===== src/rtl/retrieve_stream.sv =====
// Read side of a circular buffer: registered one-word-per-cycle reads with
// optional peek, flush to the producer pointer, and an underflow pulse.
module retrieve_stream #(
  parameter int WIDTH  = 8,
  parameter int DEPTH  = 8,
  parameter int ADDR_W = 3
) (
  input  logic                    clock,
  input  logic                    reset,
  input  logic                    outstrobe,
  input  logic                    peek,
  input  logic                    flush,
  input  logic [ADDR_W:0]         wr_ptr,
  input  logic [WIDTH*DEPTH-1:0]  buffer,
  output logic [WIDTH-1:0]        rxda,
  output logic                    rxvalid,
  output logic                    underflow,
  output logic [ADDR_W:0]         rd_ptr,
  output logic [ADDR_W:0]         level,
  output logic                    empty
);

  // Handshake: outstrobe is a request with no back-pressure; when it is
  // granted, rxda/rxvalid appear exactly one cycle later and rxvalid is a
  // single-cycle qualifier. A refused request (empty) yields underflow instead.

  logic [WIDTH-1:0] words [DEPTH];
  logic             grant;
  logic             starved;
  logic [ADDR_W:0]  rd_ptr_next;

  for (genvar i = 0; i < DEPTH; i++) begin : g_words
    assign words[i] = buffer[i*WIDTH +: WIDTH];
  end

  // The wrap bit makes full (addresses equal, MSBs differ) distinct from empty.
  assign empty = (rd_ptr == wr_ptr);
  assign level = wr_ptr - rd_ptr;

  assign grant   = outstrobe & ~empty & ~flush;
  assign starved = outstrobe &  empty & ~flush;

  always_comb begin
    rd_ptr_next = rd_ptr;
    if (flush) begin
      rd_ptr_next = wr_ptr;
    end else if (grant && !peek) begin
      rd_ptr_next = rd_ptr + 1'b1;
    end
  end

  always_ff @(posedge clock) begin
    if (reset) begin
      rd_ptr    <= '0;
      rxda      <= '0;
      rxvalid   <= 1'b0;
      underflow <= 1'b0;
    end else begin
      rd_ptr    <= rd_ptr_next;
      rxvalid   <= grant;
      underflow <= starved;
      if (grant) begin
        rxda <= words[rd_ptr[ADDR_W-1:0]];
      end
    end
  end

endmodule


===== config.mk =====
export PLATFORM = ihp-sg13g2
export DESIGN_NAME = retrieve_stream
export DESIGN_NICKNAME = d
export VERILOG_FILES = /design/src/rtl/retrieve_stream.sv
export SDC_FILE = /design/constraint.sdc
export NUM_CORES = 1
export LEC_CHECK = 0
export BUFFER_PORTS_ARGS = -buffer_cell sg13g2_buf_2
export CAP_MARGIN = 25
export CORE_MARGIN = 20
export CORE_UTILIZATION = 30
export DETAILED_ROUTE_END_ITERATION = 8
export SETUP_SLACK_MARGIN = 0.5
export SLEW_MARGIN = 40
export SYNTH_ARGS = -nofsm -noshare
export SYNTH_HDL_FRONTEND = slang
export SYNTH_SLANG_ARGS = --single-unit

===== constraint.sdc =====
create_clock -name clock -period 3.03 [get_ports clock]
set_input_delay 0.606 -clock clock [delete_from_list [all_inputs] [get_ports clock]]
set_output_delay 0.606 -clock clock [all_outputs]
set_load 0.005 [all_outputs]

==> results of run 1 <==
## metrics by stage
stage / area, µm² / setup slack [ns] / hold WS, ns / cells / utilization [%]
6_report: 3240 / 1.18 / 0.288 / 235 / 43.8
5_1_grt: 3240 / 1.13 / 0.299 / 235 / 43.8
3_3_place_gp: 3190 / 1.20 / 0.276 / 232 / 43.2
3_5_place_dp: 3190 / 1.18 / 0.278 / 232 / 43.2
2_1_floorplan: 2470 / 1.38 / 0.272 / 140 / -
4_1_cts: 3240 / 1.18 / 0.292 / 235 / 43.8
## tightest hold or removal path, cell delays in order, from the launching register on
cell	delay, ns
dfrbpq_1	0.18
a21oi_1	0.04
nor3_1	0.03
## power groups by stage
stage	combinational [mW]	clock (mW)	sequential [mW]
after CTS	0.160	0.0777	0.271
after global placement	0.158	0	0.274
final	0.158	0.0761	0.270
after floorplan	0.106	0	0.272
after detailed placement	0.160	0	0.274
after global routing	0.171	0.0851	0.271
## metal layers
metal	global-route usage (%)	vias up	wire length [µm]
Metal1	-	708	-
Metal2	13.3	553	3680
Metal3	9.11	4	3060
Metal4	0	0	8
Metal5	0	-	0
## state kept, by name (all words and copies together), names as in the netlist
name	cells
underflow	1
rd_ptr	4
rxda	8
rxvalid	1
## final timing paths
kind | start | end | slack, ns | cells past startpoint
max | wr_ptr[1] | empty | 1.18 | 6
min | rxda[6] | rxda[6] | 0.29 | 2
max reg2reg | rd_ptr[0] | rxda[4] | 1.59 | 6
min reg2reg | rxda[6] | rxda[6] | 0.29 | 2
## kinds of logic after synthesis
| family | count (synthesis) | synth area share (%) |
|---|---|---|
| AO/OA/AOI/OAI | 17 | 6.71 |
| XOR/XNOR | 7 | 4.27 |
| other | 1 | 0.305 |
| buffers and inverters | 20 | 10.6 |
| flip-flops | 14 | 28.8 |
| AND/OR/NAND/NOR | 44 | 17.5 |
| multiplexers | 24 | 31.7 |
## cell usage in the layout (no fill, tap or decap)
cell	instances
a21oi_1	13
a221oi_1	1
and2_1	1
and3_1	1
and4_1	2
buf_1	14
buf_2	91
buf_4	3
dfrbpq_1	14
inv_1	6
inv_4	1
mux2_1	8
mux4_1	16
nand2_1	2
nand2b_1	3
nand3_1	1
nand3b_1	1
nand4_1	1
nor2_1	5
nor2b_1	3
nor3_1	19
nor4_1	3
o21ai_1	3
or2_1	1
or4_1	1
tiehi	14
xnor2_1	5
xor2_1	2
## synth_stat cells (all sizes together)
cell type,number
xnor2,5
nand2b,3
a221oi,1
or2,1
nand2,2
nor4,3
mux4,16
a21oi,13
nand4,1
inv,7
nand3b,1
buf,13
or4,1
and4,2
and3,1
nor2b,3
o21ai,3
xor2,2
tiehi,1
nor3,19
nor2,5
mux2,8
and2,1
dfrbpq,14
nand3,1
## area by class of cell
cell class              instances  area [µm²]
repair buffers                105         927
fillers                       477        4150
tie cells                      14         102
clock buffers                   3        43.5
flip-flops and latches         14         686
multi-input cells              92        1430
inverters                       7        43.5
==> impl_metrics.tcl, run 1 <==
set metrics [dict create \
    crit_top_cell "buf_2" \
    synth-seq-area-share_pct 28.8 \
    netlist_area_mm2 0.00238 \
    n_tap_cell 0 \
    vdd_drop_max_uv 1540 \
    post-dp-hpwl_um 5920 \
    critPathKind "input pin to output port" \
    finalSetupViolCount 0 \
    ioPinCount 92 \
    power_frac_comb_pct 31.3 \
    postCtsHoldBufs 0 \
    overflow 0 \
    drt.antenna.violating_nets 0 \
    final.period_utilization_pct 60.9 \
    cts_made_buffers 3 \
    p_int_uw 397 \
    grt_max_degree 9 \
    first_iter_violations 60 \
    cts.path.max_buffers 2 \
    first_pass_iters 4 \
    p_sw_uw 107 \
    power_density_mw_per_mm2 156 \
    synth_largest_area_cell "dfrbpq_1" \
    hold_path.class "flop to flop" \
    switching_share_pct 21.2 \
    synth_area_leaders "dfrbpq_1 29%, mux4_1 26%, nor3_1 7.2%" \
    antenna_found_initial 0 \
    postSynthAreaPerCell_um2 18.7 \
    placementRows 22 \
    gp_congestion 0.625 \
    synthToLayoutAreaGrowth_pct 36.0 \
    drive_gt1_share_pct 40.4 \
    max_slew_margin_pct 84.9 \
    crit_path_end_kind "output port" \
    core_area_mm2 0.00738 \
    worstPathArrival_ns 1.24 \
    start_kind "input pin" \
    dieWidth_um 129 \
    initial_core_util_pct 32.2 \
    via_count 1265 \
    grt_pass1_wl_um 9810 \
    cp_num_buf_inv 4 \
    rsz0062_at_grt "no" \
    finClkSkew_ns 0.000376 \
    synth_top_area_share_pct 28.8 \
    worst_pin_slew_ns 0.378 \
    max_freq_mhz 542 \
    cts.reportedPaths.clkPinSlew_ns 0.05 \
    yosysWarnings 1 \
    post-cts-setup-buffer-count 0 \
    critPathMaxStageDelay_ns 0.18 \
    hold_violations 0 \
    crit_family "buffers and inverters" \
    cts.sinks 14 \
    p_seq_share_pct 53.6 \
    cts_resized 0 \
    diodes 0 \
    yosys_register_bits 14 \
    synth.distinct_cells 29 \
    p_clk_share_pct 15.1 \
    grt_pass1_vias 1389 \
    htree_levels 1 \
    maxCapViolCount 0 \
    path_max_fanout 8 \
    power_uw 504 \
    final_period_minus_worst_setup_slack_ns 1.85 \
    required_ns 2.42 \
    drcViolationCount 0 \
    drv_fanout 0 \
    clk_latency_ns 0.18 \
    slew_viol_final 0 \
    cp_cell_sequence "buf_2, xnor2_1, nand4_1, buf_1, inv_4, buf_2" \
    dieArea_mm2 0.0167 \
    fin_tns_setup_ns 0 \
    p_leak_nw 272 \
    die_height_um 129 \
    status "finished clean" \
    track_usage_pct 5.49 \
    wl_per_cell_um 28.7 \
    cts_tree "built" \
    syn_inst 127 \
    nets 310 \
    port_buffers 91 \
    via_per_inst 5.38 \
    root_buffer "buf_4" \
    wirelength_um 6750 \
    critPathSlowestCell "buf_1" \
]
(Power assumes the default switching activity.)
==> run 2: changes to the inputs <==
==> constraint.sdc (replaced) <==
create_clock -name clock -period 1.51 [get_ports clock]
set_input_delay 0.302 -clock clock [delete_from_list [all_inputs] [get_ports clock]]
set_output_delay 0.302 -clock clock [all_outputs]
set_load 0.005 [all_outputs]
==> run 2 against run 1 <==
  * Design area up 17%
  * Count of clock-buffer cells in the layout increased by 1
  * Critical path depth grew 2
  * Clock power grew 110%
  * Combinational power rose to 2.6 times the previous value
  * Critical path type is now flop to output port
  * First-iteration DRC count grew 15%
  * Worst setup slack worse by 0.98 ns
  * Sequential share of layout area down 2.9 points
==> impl_metrics.tcl, run 2 (same netlist as run 1, synthesis figures left out) <==
set metrics [dict create \
    first_iter_violations 69 \
    path_max_fanout 3 \
    drcViolationCount 0 \
    slew_viol_final 0 \
    drt.antenna.violating_nets 0 \
    fin_cells 260 \
    via_per_inst 5.49 \
    clk_latency_ns 0.18 \
    grt_pass1_wl_um 10900 \
    largest_reg_flops 8 \
    status "finished clean" \
    grt.busiest_layer "Metal2" \
    finalSetupViolCount 0 \
    postCtsHoldBufs 0 \
    cts.path.max_buffers 2 \
    die_height_um 129 \
    fin_tns_setup_ns 0 \
    overflow 0 \
    initial_core_util_pct 32.2 \
    hold_violations 0 \
    required_ns 1.21 \
    via_count 1428 \
    final_period_minus_worst_setup_slack_ns 1.30 \
    crit_path_end_kind "output port" \
    grt_max_degree 9 \
    wirelength_um 7750 \
    cts_made_buffers 3 \
    wl_per_cell_um 29.8 \
    rsz0062_at_grt "yes" \
    start_kind "flop" \
    top_regs "rxda: 8 flops, rd_ptr: 4 flops" \
    grt_pass1_vias 1564 \
    htree_levels 1 \
    finClkSkew_ns 0.00266 \
    root_buffer "buf_4" \
    power_density_mw_per_mm2 295 \
    final.period_utilization_pct 86.2 \
    track_usage_pct 6.17 \
    postPlaceCellArea_mm2 0.00321 \
    use_metal4_pct 0 \
    synthToLayoutAreaGrowth_pct 58.6 \
    top_register "rxda" \
    final_common_cell "buf_2" \
    ioPinCount 92 \
    layout_common_cells "101 x buf_2, 17 x buf_1, 16 x mux4_1, 14 x tiehi" \
    worst_pin_slew_ns 0.419 \
    core_area_mm2 0.00738 \
    cts_tree "built" \
    drive_gt1_share_pct 52.3 \
    dieWidth_um 129 \
    placementRows 22 \
    maxCapViolCount 0 \
    placedCellCount 234 \
    cts.reportedPaths.clkPinSlew_ns 0.05 \
    n_tap_cell 0 \
    gp_congestion 0.651 \
    antenna_found_initial 0 \
    use_metal3_pct 11.7 \
    max_freq_mhz 768 \
    nets 334 \
    vdd_drop_max_uv 1800 \
    cts.sinks 14 \
    worstPathArrival_ns 1.00 \
    hold_path.class "flop to flop" \
    drv_fanout 0 \
    critPathKind "flop to output port" \
    max_slew_margin_pct 83.3 \
    diodes 0 \
    post-dp-hpwl_um 6070 \
    dieArea_mm2 0.0167 \
    first_pass_iters 4 \
    port_buffers 91 \
    whs_ns 0.293 \
    p_leak_nw 254 \
    grtUsagemetal2_pct 13.2 \
    fin_area_mm2 0.00377 \
]
-- run 2: cell count changes in the layout (fill, tap and decap cells not counted), sizes merged --
| cell | delta |
|---|---|
| buf | +25 |
-- run 2: final timing paths --
check	startpoint	end	slack (ns)	cells after the start
min reg2reg	rxda[7]	rxda[7]	0.29	2
max	rd_ptr[0]	level[0]	0.21	8
min	rxda[7]	rxda[7]	0.29	2
max reg2reg	rd_ptr[0]	rd_ptr[2]	0.26	10
-- run 2: layer usage --
metal / wire (µm) / part of all wire, % / vias to the layer above
Metal2: 3610 / 47 / 644
Metal3: 4000 / 52 / 27
Metal5: 0 / 0 / -
Metal4: 139 / 1.8 / 0
Metal1: - / - / 757
-- run 2: power by group --
part           total (mW)  internal, mW  switching, mW
Sequential          0.544         0.532         0.0121
Clock               0.159        0.0808         0.0780
Combinational       0.410         0.253          0.157
-- run 2: layout make-up --
| cell class | instances | area, µm² |
|---|---|---|
| Tie cell | 14 | 102 |
| Fill cell | 426 | 3610 |
| Timing Repair Buffer | 129 | 1340 |
| Multi-Input combinational cell | 92 | 1550 |
| Clock buffer | 4 | 50.8 |
| Inverter | 7 | 43.5 |
| Sequential cell | 14 | 691 |
-- run 2: worst max-delay path, cell delays in order (launching register included) --
cell      delay (ns)
dfrbpq_2        0.22
buf_8           0.08
xnor2_1         0.12
buf_1           0.12
buf_1           0.07
buf_1           0.06
buf_1           0.06
inv_1           0.03
buf_2           0.07
-- run 2: repair_timing --
item / in CTS / in global routing
gates resized for setup: 30 / 24
pin swaps: 6 / 16
setup buffers: 20 / 2
gates cloned: 0 / 0
setup endpoints to repair: 17 / 21
-- run 2: stage by stage --
| stage | power, mW | utilization (%) | setup WS [ns] |
|---|---|---|---|
| final | 1.11 | 51.1 | 0.208 |
| after global routing | 1.16 | 51.1 | 0.155 |
| after CTS | 1.08 | 48.6 | 0.267 |
| after detailed placement | 0.875 | 43.5 | 0.184 |
| after global placement | 0.869 | 43.5 | 0.206 |
| after floorplan | 0.766 | - | 0.447 |
==> run 3: changes to the inputs <==
--- a/config.mk
+++ b/config.mk
@@ -5,6 +5,7 @@
 export SDC_FILE = /design/constraint.sdc
 export NUM_CORES = 1
 export LEC_CHECK = 0
+export ABC_AREA = 1
 export BUFFER_PORTS_ARGS = -buffer_cell sg13g2_buf_2
 export CAP_MARGIN = 25
 export CORE_MARGIN = 20
==> run 3 against run 2 <==
  * Design area shrank 0.19%
  * First-iteration DRC count grew 87%
  * Combinational power shrank 18%
  * Critical path depth shrank 2
  * Routed wire length grew 8.4%
  * Final cell count grew 33%
  * Non-clock buffer count shrank 4
  * Clock power shrank 3%
  * Clock skew grew 0.0013 ns
  * Global-route usage grew 0.46 points
  * Sequential power shrank 1%
  * Largest cell class unchanged
  * Highest routed layer unchanged
==> impl_metrics.tcl, run 3 <==
set metrics [dict create \
    start_kind "flop" \
    r2r-end "rxda[5]" \
    diodes 0 \
    wl_metal2_um 4380 \
    synth.distinct_cells 21 \
    synth_area_leaders "dfrbpq_1 28%, nand3_1 11%, nor2_1 8.9%" \
    cts.path.max_buffers 2 \
    first_pass_iters 4 \
    critPathKind "flop to output port" \
    core_area_mm2 0.00780 \
    yosysWarnings 1 \
    wl_per_cell_um 24.3 \
    syn_inst 214 \
    root_buffer "buf_4" \
    required_ns 1.21 \
    nets 420 \
    cts_tree "built" \
    power_mw 1.03 \
    dominantRegCellSynth "dfrbpq_1" \
    grt_pass1_vias 1811 \
    largest_reg_flops 8 \
    post-dp-hpwl_um 7000 \
    final.period_utilization_pct 87.1 \
    rr_worst_depth 12 \
    fin_tns_setup_ns 0 \
    synth_common_cells "30 x nand3_1, 30 x nor2_1, 21 x nand2b_1, 20 x inv_1, 20 x nand2_1" \
    cts_made_buffers 3 \
    final_period_minus_worst_setup_slack_ns 1.31 \
    final_common_cell "buf_2" \
    postPlaceCellArea_mm2 0.00336 \
    synth_top_area_share_pct 28.0 \
    netlist_area_mm2 0.00245 \
    antenna_found_initial 0 \
    ioPinCount 92 \
    drv_fanout 0 \
    clk_latency_ns 0.18 \
    worstPathArrival_ns 1.01 \
    top_regs "rxda: 8 flops, rd_ptr: 4 flops" \
    finClkSkew_ns 0.00393 \
    synthToLayoutAreaGrowth_pct 53.9 \
    crit_path_end_kind "output port" \
    dieArea_mm2 0.0170 \
    status "finished clean" \
    dieWidth_um 130 \
    power_density_mw_per_mm2 273 \
    track_usage_pct 6.64 \
    gp_congestion 0.565 \
    wl_metal4_um 276 \
    hold_violations 0 \
    p_leak_nw 267 \
    max_slew_margin_pct 91.7 \
    wirelength_um 8390 \
    hold_path.class "input pin to flop" \
    slew_viol_final 0 \
    htree_levels 1 \
    max_freq_mhz 760 \
    overflow 0 \
    path_max_fanout 3 \
    cts.reportedPaths.clkPinSlew_ns 0.05 \
    top_register "rxda" \
    postCtsHoldBufs 0 \
    rr_startpoint "rd_ptr[1]" \
    yosys_register_bits 14 \
    n_tap_cell 0 \
    fillerInstances 532 \
    drt.antenna.violating_nets 0 \
    worst_pin_slew_ns 0.207 \
    dr.max_layer_used "Metal4" \
    drcViolationCount 0 \
    synth-seq-area-share_pct 28.0 \
    die_height_um 130 \
    maxCapViolCount 0 \
    fin_area_mm2 0.00376 \
    reg2reg_slack_ns 0.27 \
    synth_largest_area_cell "dfrbpq_1" \
    first_iter_violations 129 \
    postSynthAreaPerCell_um2 11.4 \
    cts.sinks 14 \
    via_count 1806 \
    hp-start "flush" \
    via_per_inst 5.23 \
    rsz0062_at_grt "yes" \
    grt_pass1_wl_um 12600 \
    vdd_drop_max_uv 2060 \
    min_to "underflow" \
    hold_depth 2 \
    port_buffers 91 \
    grt_max_degree 9 \
    placementRows 23 \
    routed-wl-metal3_um 3730 \
    initial_core_util_pct 31.3 \
    finalSetupViolCount 0 \
    layout_common_cells "100 x buf_2, 30 x nand3_1, 24 x nor2_1, 21 x nand2b_1, 20 x nand2_1" \
    drive_gt1_share_pct 40.6 \
]
==> run 3: cell types whose count changed in the layout (fill, tap and decap cells not counted), moves of 8 or more <==
cell      previous run  this run
a21oi_1              8        16
inv_1                6        16
mux2_1               8         0
mux4_1              16         0
nand2_1              2        20
nand2b_1             3        21
nand3_1              1        30
nor2_1               5        24
o21ai_1              3        12
==> run 3: worst max-delay path: stages, from the launching register on <==
cell and delay, ns:
dfrbpq_2 0.20, xnor2_1 0.13, inv_1 0.08, o21ai_1 0.14
o21ai_1 0.09, xor2_1 0.10, buf_2 0.09
==> run 3: final cells by class <==
type	count	area, µm²	area share [%]
Sequential cell	14	691	18.4
Multi-Input combinational cell	168	1570	41.7
Inverter	21	134	3.57
Tie cell	14	102	2.70
Timing Repair Buffer	125	1220	32.5
Clock buffer	3	43.5	1.16
==> run 3: kinds of logic after synthesis <==
logic type / count (synthesis) / synth area share [%]
other: 1 / 0.297
DFF: 14 / 28.0
and+or+nand+nor: 126 / 43.6
AOI/OAI and AO/OA: 35 / 13.5
xor gates and xnor gates: 7 / 4.15
buffers and inverters: 31 / 10.5
==> run 3: worst max-delay path by stage <==
stage                   start        to  slack [ns]  cells after the start
floorplan           wr_ptr[1]  level[3]        0.44                      5
global placement    wr_ptr[1]  level[3]        0.24                      7
detailed placement  wr_ptr[1]  level[3]        0.21                      7
CTS                 rd_ptr[1]  level[3]        0.17                      6
global route        rd_ptr[1]  level[3]        0.10                      6
finish              rd_ptr[1]  level[3]        0.20                      6
==> run 3: what timing repair did <==
item                                    4_1_cts  5_1_grt
setup buffers                                 9        7
endpoints found under the setup margin       19       20
pin swaps                                     8       12
gates resized for setup                      42       13
==> run 3: through the flow <==
stage          setup WS [ns]  hold WS [ns]  instances  util, %
2_1_floorplan          0.443         0.290        227        -
3_3_place_gp           0.237         0.294        326     43.0
3_5_place_dp           0.206         0.297        326     43.0
4_1_cts                0.171         0.285        338     46.8
5_1_grt                0.103         0.290        345     48.2
6_report               0.195         0.295        345     48.2
==> run 3: where the power goes <==
part	total, mW	internal (mW)	switching, mW
clock network	0.155	0.0736	0.0813
logic	0.335	0.173	0.162
registers	0.537	0.528	0.00857
==> run 3: per-layer routing <==
metal	vias up	GRT usage, %
Metal5	-	0
Metal4	0	0.331
Metal3	45	10.4
Metal2	796	16.6
Metal1	965	-
